--- src/rtl/riscv_pkg.sv ---
// Shared RV32I decode constants, ALU op encoding and the ID/EX record.
// BUBBLE (addi x0,x0,0) is the idle value for both the decoder and the ID/EX register.
package riscv_pkg;

  localparam int XLEN = 32;
  localparam int NREG = 32;
  localparam int RAW  = 5;

  localparam logic [6:0] OPC_OP     = 7'b0110011;
  localparam logic [6:0] OPC_OP_IMM = 7'b0010011;

  localparam logic [2:0] F3_ADD = 3'b000;
  localparam logic [2:0] F3_XOR = 3'b100;
  localparam logic [2:0] F3_OR  = 3'b110;
  localparam logic [2:0] F3_AND = 3'b111;

  localparam logic [6:0] F7_BASE = 7'b0000000;
  localparam logic [6:0] F7_SUB  = 7'b0100000;

  typedef enum logic [4:0] {
    ALU_ADD = 5'b00001,
    ALU_SUB = 5'b00010,
    ALU_XOR = 5'b00100,
    ALU_OR  = 5'b01000,
    ALU_AND = 5'b10000
  } alu_op_e;

  typedef struct packed {
    logic [RAW-1:0]  rd;
    logic [XLEN-1:0] rs1_val;
    logic [XLEN-1:0] rs2_val;
    logic [XLEN-1:0] imm;
    logic            wb_en;
    logic            alu_rs2_reg;
    alu_op_e         alu_op;
    logic            rs1_loopback;
    logic            rs2_loopback;
  } id_ex_t;

  localparam id_ex_t BUBBLE = '{
    rd:           '0,
    rs1_val:      '0,
    rs2_val:      '0,
    imm:          '0,
    wb_en:        1'b1,
    alu_rs2_reg:  1'b0,
    alu_op:       ALU_ADD,
    rs1_loopback: 1'b0,
    rs2_loopback: 1'b0
  };

  function automatic logic [XLEN-1:0] imm_i(input logic [31:0] instr);
    return {{(XLEN-12){instr[31]}}, instr[31:20]};
  endfunction

endpackage

--- src/rtl/reg_file.sv ---
// Architectural register file: 2 async read ports, 1 sync write port, x0 fixed at zero.
// A read hitting the register being written this cycle sees the new data.
module reg_file
  import riscv_pkg::*;
(
  input  logic            clk,
  input  logic            rst_n,
  input  logic [RAW-1:0]  rs1_addr,
  output logic [XLEN-1:0] rs1_data,
  input  logic [RAW-1:0]  rs2_addr,
  output logic [XLEN-1:0] rs2_data,
  input  logic            wb_en,
  input  logic [RAW-1:0]  wb_addr,
  input  logic [XLEN-1:0] wb_data
);

  logic [XLEN-1:0] word [NREG];
  logic            wr_hit_rs1;
  logic            wr_hit_rs2;

  // Each register lives in its own generate block so x0 never gets storage.
  for (genvar gi = 0; gi < NREG; gi++) begin : g_reg
    if (gi == 0) begin : g_zero
      assign word[gi] = '0;
    end else begin : g_store
      logic [XLEN-1:0] q_reg;
      always_ff @(posedge clk or negedge rst_n) begin
        if (!rst_n) begin
          q_reg <= '0;
        end else if (wb_en && wb_addr == RAW'(gi)) begin
          q_reg <= wb_data;
        end
      end
      assign word[gi] = q_reg;
    end
  end

  assign wr_hit_rs1 = wb_en && (wb_addr == rs1_addr);
  assign wr_hit_rs2 = wb_en && (wb_addr == rs2_addr);

  always_comb begin
    rs1_data = word[rs1_addr];
    rs2_data = word[rs2_addr];
    if (rs1_addr == '0) begin
      rs1_data = '0;
    end else if (wr_hit_rs1) begin
      rs1_data = wb_data;
    end
    if (rs2_addr == '0) begin
      rs2_data = '0;
    end else if (wr_hit_rs2) begin
      rs2_data = wb_data;
    end
  end

endmodule

--- src/rtl/id_stage.sv ---
// RV32I decode stage: ALU-op decoder, operand read, immediate generation,
// EX->ID loopback hazard flags and sticky illegal-instruction tracking.
module id_stage
  import riscv_pkg::*;
(
  input  logic            clk,
  input  logic            rst_n,
  input  logic            instr_valid_in,
  input  logic [31:0]     instr_in,
  input  logic            flush_in,
  input  logic            wb_en_in,
  input  logic [RAW-1:0]  wb_addr_in,
  input  logic [XLEN-1:0] wb_data_in,
  output logic [RAW-1:0]  rd_addr_out,
  output logic [XLEN-1:0] rs1_out,
  output logic [XLEN-1:0] rs2_out,
  output logic            writeback_en_out,
  output logic            alu_rs2_reg_out,
  output logic [XLEN-1:0] imm_out,
  output logic            add_en_out,
  output logic            sub_en_out,
  output logic            xor_en_out,
  output logic            or_en_out,
  output logic            and_en_out,
  output logic            rs1_alu_loopback_out,
  output logic            rs2_alu_loopback_out,
  output logic            illegal_out,
  output logic            illegal_seen_out
);

  logic [6:0]      opcode;
  logic [2:0]      funct3;
  logic [6:0]      funct7;
  logic [RAW-1:0]  rd_addr;
  logic [RAW-1:0]  rs1_addr;
  logic [RAW-1:0]  rs2_addr;
  logic [XLEN-1:0] rs1_data;
  logic [XLEN-1:0] rs2_data;
  logic            is_r;
  logic            legal;
  logic            live;
  logic            issue;
  alu_op_e         alu_op;
  id_ex_t          id_ex;

  logic [RAW-1:0]  prev_rd_reg, prev_rd_next;
  logic            prev_wb_reg, prev_wb_next;
  logic            illegal_seen_reg, illegal_seen_next;

  assign opcode   = instr_in[6:0];
  assign rd_addr  = instr_in[11:7];
  assign funct3   = instr_in[14:12];
  assign rs1_addr = instr_in[19:15];
  assign rs2_addr = instr_in[24:20];
  assign funct7   = instr_in[31:25];
  assign is_r     = (opcode == OPC_OP);

  reg_file u_reg_file (
    .clk      (clk),
    .rst_n    (rst_n),
    .rs1_addr (rs1_addr),
    .rs1_data (rs1_data),
    .rs2_addr (rs2_addr),
    .rs2_data (rs2_data),
    .wb_en    (wb_en_in),
    .wb_addr  (wb_addr_in),
    .wb_data  (wb_data_in)
  );

  always_comb begin
    legal  = 1'b0;
    alu_op = ALU_ADD;
    if (opcode == OPC_OP) begin
      case (funct3)
        F3_ADD: begin
          if (funct7 == F7_BASE) begin
            legal = 1'b1;
            alu_op = ALU_ADD;
          end else if (funct7 == F7_SUB) begin
            legal = 1'b1;
            alu_op = ALU_SUB;
          end
        end
        F3_XOR: if (funct7 == F7_BASE) begin legal = 1'b1; alu_op = ALU_XOR; end
        F3_OR:  if (funct7 == F7_BASE) begin legal = 1'b1; alu_op = ALU_OR;  end
        F3_AND: if (funct7 == F7_BASE) begin legal = 1'b1; alu_op = ALU_AND; end
        default: ;
      endcase
    end else if (opcode == OPC_OP_IMM) begin
      case (funct3)
        F3_ADD: begin legal = 1'b1; alu_op = ALU_ADD; end
        F3_XOR: begin legal = 1'b1; alu_op = ALU_XOR; end
        F3_OR:  begin legal = 1'b1; alu_op = ALU_OR;  end
        F3_AND: begin legal = 1'b1; alu_op = ALU_AND; end
        default: ;
      endcase
    end
  end

  // Reset is folded in so the outputs show a bubble the moment rst_n drops.
  assign live        = rst_n && instr_valid_in && !flush_in;
  assign issue       = live && legal;
  assign illegal_out = live && !legal;

  always_comb begin
    id_ex = BUBBLE;
    if (issue) begin
      id_ex.rd           = rd_addr;
      id_ex.rs1_val      = rs1_data;
      id_ex.rs2_val      = is_r ? rs2_data : '0;
      id_ex.imm          = is_r ? '0 : imm_i(instr_in);
      id_ex.alu_rs2_reg  = is_r;
      id_ex.alu_op       = alu_op;
      id_ex.rs1_loopback = prev_wb_reg && (prev_rd_reg != '0) && (rs1_addr == prev_rd_reg);
      id_ex.rs2_loopback = is_r && prev_wb_reg && (prev_rd_reg != '0) &&
                           (rs2_addr == prev_rd_reg);
    end
  end

  assign prev_rd_next      = flush_in ? '0   : id_ex.rd;
  assign prev_wb_next      = flush_in ? 1'b0 : id_ex.wb_en;
  assign illegal_seen_next = illegal_seen_reg || illegal_out;

  always_ff @(posedge clk or negedge rst_n) begin
    if (!rst_n) begin
      prev_rd_reg      <= '0;
      prev_wb_reg      <= 1'b0;
      illegal_seen_reg <= 1'b0;
    end else begin
      prev_rd_reg      <= prev_rd_next;
      prev_wb_reg      <= prev_wb_next;
      illegal_seen_reg <= illegal_seen_next;
    end
  end

  assign rd_addr_out          = id_ex.rd;
  assign rs1_out              = id_ex.rs1_val;
  assign rs2_out              = id_ex.rs2_val;
  assign imm_out              = id_ex.imm;
  assign writeback_en_out     = id_ex.wb_en;
  assign alu_rs2_reg_out      = id_ex.alu_rs2_reg;
  assign add_en_out           = id_ex.alu_op[0];
  assign sub_en_out           = id_ex.alu_op[1];
  assign xor_en_out           = id_ex.alu_op[2];
  assign or_en_out            = id_ex.alu_op[3];
  assign and_en_out           = id_ex.alu_op[4];
  assign rs1_alu_loopback_out = id_ex.rs1_loopback;
  assign rs2_alu_loopback_out = id_ex.rs2_loopback;
  assign illegal_seen_out     = illegal_seen_reg;

endmodule

--- config.mk ---
export PLATFORM = ihp-sg13g2
export DESIGN_NAME = id_stage
export DESIGN_NICKNAME = d
export VERILOG_FILES = /design/src/rtl/riscv_pkg.sv /design/src/rtl/reg_file.sv /design/src/rtl/id_stage.sv
export SDC_FILE = /design/constraint.sdc
export NUM_CORES = 2
export LEC_CHECK = 0
export BUFFER_PORTS_ARGS = -buffer_cell sg13g2_buf_2
export CAP_MARGIN = 20
export CELL_PAD_IN_SITES_DETAIL_PLACEMENT = 1
export CELL_PAD_IN_SITES_GLOBAL_PLACEMENT = 1
export CORE_UTILIZATION = 50
export CTS_BUF_LIST = sg13g2_buf_2 sg13g2_buf_4 sg13g2_buf_8
export CTS_CLUSTER_SIZE = 8
export DETAILED_ROUTE_END_ITERATION = 8
export MAX_ROUTING_LAYER = Metal4
export PLACE_DENSITY_LB_ADDON = 0.1
export SLEW_MARGIN = 20
export SYNTH_ARGS = -nofsm -noshare
export SYNTH_HDL_FRONTEND = slang
export SYNTH_HIERARCHICAL = 1
export SYNTH_SLANG_ARGS = --single-unit
export TNS_END_PERCENT = 1
--- constraint.sdc ---
create_clock -name clk -period 1.36 [get_ports clk]
set_input_delay 0.136 -clock clk [delete_from_list [all_inputs] [get_ports clk]]
set_output_delay 0.136 -clock clk [all_outputs]
set_load 0.02 [all_outputs]
### Word level (Yosys, flattened, before mapping)

Index checks and enable logic that the tools add are counted.

| storage, ports and cells | value |
|---|---|
| bits in registers | 999 |
| input bits | 74 |
| logic and storage cells | 163 |
| output and inout port bits | 112 |

| operators by class | value |
|---|---|
| equality and inequality tests | 41 |
| bitwise logic cells | 2 |
| multiplexer cells | 32 |
| reductions and logical operators | 52 |
| magnitude comparators | 2 |

Operators with widths:

| kind | number |
|---|---|
| $bmux W32 S5 | 2 |
| $mux W32 | 10 |
| $mux W101 | 1 |
| $eq A5 B5 Y1 const B | 16 |
| $logic_and A1 B1 Y1 | 42 |
| $eq A5 B4 Y1 const B | 8 |
| $eq A5 B3 Y1 const B | 4 |
| $eq A5 B5 Y1 | 4 |
| $mux W5 | 4 |
| $pmux W5 S4 | 1 |
| $pmux W5 S3 | 1 |
| $eq A7 B6 Y1 const B | 2 |
| $ge A6 B6 Y1 const B | 2 |
| $not A5 Y6 | 2 |
| $eq A5 B2 Y1 const B | 2 |
| $logic_not A5 Y1 | 2 |
| $eq A3 B3 Y1 const B | 3 |
| $mux W8 | 1 |
| $eq A7 B5 Y1 const B | 1 |
| $logic_not A7 Y1 | 1 |
| $mux W1 | 7 |
| $eq A5 B1 Y1 const B | 1 |
| $reduce_bool A5 Y1 | 1 |
| $mux W2 | 2 |
| other kinds (8) | 9 |

### Longest topological paths before layout

| depth | value |
|---|---|
| depth in word-level cells | 9 |
| mapped depth | 11 |
| depth with buffers taken out | 7 |

### Modules after synthesis

The synthesis kept the hierarchy.

Modules (own cells, without submodules):

| module | times used | area an instance (sq um) | seq. area each (sq um) | cells an instance |
|---|---|---|---|---|
| reg_file | 1 | 100558.6 | 48596.9 | 3895 |
| id_stage | 1 | 1925.1 | 342.9 | 168 |

### Least setup slack after synthesis

Ideal clock, no wire load.

| timing path | value |
|---|---|
| kind | in2out |
| start | input port instr_in[13] |
| end | output port imm_out[12] |
| slack | -0.007 ns |
| data required time | 1.224 ns |
| arrival | 1.231 ns |
| cell stages on the path | 8 |
| path buffers | 3 |
| cells stage by stage | nand2b_1 -> and4_1 -> nand3b_1 -> buf_4 -> nor2_1 -> buf_1 -> and2_1 -> buf_1 |

| between the ends | value |
|---|---|
| word-level cells in the longest chain between the ends | 7 |
| elaborated cells between the ends (all ways) | 12 |
| classes of those cells | eq/ne: 3; mux: 5; reduce/logical: 4 |

RTL lines:

| item | line | text |
|---|---|---|
| start, declared | id_stage.sv:9 | `input logic [31:0] instr_in,` |
| $eq A3 B3 Y1 or $logic_not A3 Y1 (tied branches) | id_stage.sv:74, id_stage.sv:90 |  |
| $reduce_or A4 Y1 (no line) | -- |  |
| $mux W1 | id_stage.sv:90 | `case (funct3)` |
| $mux W1 | id_stage.sv:89 | `end else if (opcode == OPC_OP_IMM) begin` |
| $mux W1 (*) | id_stage.sv:73 | `if (opcode == OPC_OP) begin` |
| $logic_and A1 B1 Y1 (*) | id_stage.sv:102 | `assign issue = live && legal;` |
| $mux W101 (*) | id_stage.sv:107 | `if (issue) begin` |
| end, declared | id_stage.sv:19 | `output logic [XLEN-1:0] imm_out,` |

Every way passes the cells marked *; elsewhere a longest branch is shown, timed or not.

### Worst setup path after layout

| timing path | value |
|---|---|
| start | input port instr_in[17] |
| end | output port rs1_out[0] |

| between the ends | value |
|---|---|
| word-level cells in the longest chain between the ends | 7 |
| elaborated cells between the ends (all ways) | 10 |
| classes of those cells | eq/ne: 1; mux: 6; bitwise: 1; reduce/logical: 2 |

RTL lines:

| item | line | text |
|---|---|---|
| $not A5 Y6 (not written as such) | reg_file.sv:42 | `rs1_data = word[rs1_addr];` |
| $bmux W32 S5 | reg_file.sv:42 |  |
| $mux W32 (not written as such) (2 in a row) | reg_file.sv:42 |  |
| $mux W32 | reg_file.sv:46 | `end else if (wr_hit_rs1) begin` |
| $mux W32 (*) | reg_file.sv:44 | `if (rs1_addr == '0) begin` |
| via rs1_data[0] | id_stage.sv:37 | `logic [XLEN-1:0] rs1_data;` |
| $mux W101 (*) | id_stage.sv:107 |  |
| end, declared | id_stage.sv:15 | `output logic [XLEN-1:0] rs1_out,` |

The timed path passes the listed nets; every way through them passes the cells marked *. The select of a mux whose other input is x is not followed.

==> reports/results.ini <==
[worst_setup_path]
rr_endpoint=u_reg_file/g_reg[25].g_store.q_reg[27]$_DFFE_PN0P_
critPathKind=input port to primary output
ff2ff_path_depth=3
critPathArrivalTime_ns=1.83
cp.required_ns=1.22
path_max_fanout=8
ff2ff_setup_slack_ns=0.78
critPathCaptureType=primary output
reg2reg_from=u_reg_file/g_reg[25].g_store.q_reg[27]$_DFFE_PN0P_
startpoint_type=input port

[final_layout]
stdcell_count=5347
n_antenna_cell=0
fin_nets=5414
largest_register_ffs=992
area_growth_pct=18.4
fillers=11000
drive_above_1_share=0.213
final_util=0.597

[detailed_routing]
drc_errors=0
vias=42000
wire_per_inst_um=57.9
drtAntennaViolNets=0
firstDrtPassIters=5
drt_wl_total_mm=309
drt_iter0_markers=2955
vias_per_cell=7.86

[yosys]
synth.distinct_cells=38
syn-instance-count=4063
synth_area_um2=102000
yosysSeqAreaShare=0.478
ys_ff_latch=999
yosysMostFrequentCell=mux2_1
synth_area_leaders=dfrbpq_1 48%, mux2_1 20%, mux4_1 17%, buf_8 2.4%, buf_4 1.8%
synth_common_cells=1104 x mux2_1, 999 x dfrbpq_1, 452 x mux4_1
syn-num-nets=4137
synth_flop_cell=dfrbpq_1
synth_top_area_cell=dfrbpq_1
ys_warn_count=4
synth.avg_cell_area_um2=25.2
synth_top_area_frac=0.478

[global_routing]
track_usage=0.226
first_global_vias=44400
grt_pass1_wl_mm=430
antenna_found_initial=2
grt_overflow_total=0
grt_max_degree=17

[die]
coreArea_um2=203000
die_y_um=488
row_count=119
nWellTaps=0
start_util=0.504
die_w_um=488
ioPinCount=186
die_area_um2=238000

[power]
power_leakage_nw=5750
ir_drop_mv=11.0
power-per-cell-area_nw_per_um2=670

[sta]
hold_violations=0
post-route-period-util=1.45
fin_worst_skew_ns=0
drv_slew=0
fin_tns_setup_ns=-29.90
max_freq_mhz=508
worstMarginPinSlew_ns=0.394
drv_fanout=1
fin_crit_ns=1.97
setup_viol=87
slew_headroom=0.843
rsz0062_at_grt=yes
worst_slack_ns=-0.609

[cts]
root_buffer=buf_8
cts_tree=done
clkLatencyLatePin_ns=0.47
clk_pin_slew_ns=0.03
clock_path_buffers=4
clkSinkCount=999
htreeDepth=5
cts_made_buffers=175

[placed_design]
placed_cells=5127
hpwl_mm=241
place.gp.congestion=0.666
port_buffers=184

[worst_hold_path]
holdPathStages=3
min_from=wb_data_in[0]
hold_path.class=input port to flop
min_to=u_reg_file/g_reg[28].g_store.q_reg[0]$_DFFE_PN0P_

[flow_run]
maxCapViolations=0

[status]
status=finished with violations
violations=fanout limit, setup timing

[per-layer routing]
metal,routed length [um],vias to the layer above,track usage
Metal1,-,19200,-
Metal2,154000,21800,0.384
Metal3,145000,1111,0.277
Metal4,10000,0,0.00415
Metal5,0,-,-
[worst max path at each step]
stage | startpoint | endpoint | slack, ns | depth (start not counted)
floorplan | instr_in[17] | rs1_out[12] | 0.03 | 8
global placement | instr_in[15] | rs1_out[4] | -0.79 | 12
detailed placement | instr_in[17] | rs1_out[0] | -0.89 | 14
CTS | u_reg_file/g_reg[25].g_store.q_reg[4]$_DFFE_PN0P_ | rs1_out[4] | -0.64 | 8
global route | u_reg_file/g_reg[6].g_store.q_reg[4]$_DFFE_PN0P_ | rs1_out[4] | -0.74 | 9
finish | instr_in[17] | rs1_out[0] | -0.61 | 14
[through the flow]
step	hold slack, ns	power, W	instance area (um^2)	setup slack [ns]
detailed placement	0.308	0.0631	115000	-0.895
global placement	0.307	0.0623	115000	-0.789
floorplan	0.195	0.0578	102000	0.0323
finish	0.0773	0.0813	121000	-0.609
CTS	0.00541	0.0806	120000	-0.635
global route	0.00131	0.0833	121000	-0.736
[critical path, cell delays in order]
cell and delay (ns):
buf_4 0.13, buf_16 0.12, buf_16 0.08, buf_16 0.07
buf_4 0.13, buf_2 0.11, mux4_1 0.29, nor2_2 0.08
nor4_2 0.07, nand2_1 0.05, nand3_1 0.22, buf_4 0.14
and2_1 0.08, buf_2 0.10
[timing repair]
item | 4_1_cts | 5_1_grt
hold endpoints to repair | 94 | 2
gates resized for setup | 37 | 155
endpoints found under the setup margin | 107 | 109
setup buffers | 2 | 0
hold buffers | 32 | 2
pin swaps | 11 | 42
[cell families after synthesis]
group                     Yosys count  synth area share
xor gates and xnor gates           20           0.00283
and+or+nand+nor                   582            0.0515
buffers and inverters             554            0.0676
muxes                            1556             0.364
other                               1         0.0000708
AOI/OAI and AO/OA                 351            0.0369
DFF                               999             0.478
[power breakdown]
group / switching, W / total, W / internal, W
clock: 0.00822 / 0.0179 / 0.00968
sequential: 0.00295 / 0.0501 / 0.0471
combinational: 0.00544 / 0.0133 / 0.00790
[placed cells by master (no fill, tap or decap), types with 20 or more instances in the layout]
master         Yosys  routed
nand2_1           58      54
buf_8            106     443
nand3_1           44      44
nor4_2             5      25
mux4_1           452     452
buf_16             2      74
buf_4            129     136
a22oi_1           71      71
nor2_1           107     102
nor2b_1           40      36
nor4_1            40      20
nand2b_1          90      87
mux2_1          1104    1103
dfrbpq_1         999     962
o21ai_1          131     131
buf_2            118     366
dfrbpq_2           0      37
a221oi_1          85      85
buf_1            173     753
and2_1           103      93
dlygate4sd3_1      0      33
a21oi_1           61      45
inv_1             25      28
or2_1             34      34
[cell type report]
type                    count  area, um^2  area share
inverters                  26         152     0.00126
tie cells                   1        7.26   0.0000598
clock buffers             178        4200      0.0346
flip-flops and latches    999       49000       0.404
multi-input cells        2509       47000       0.387
clock inverters             6        32.7    0.000269
repair buffers           1628       20900       0.172
Power figures use the tool's default switching activity.
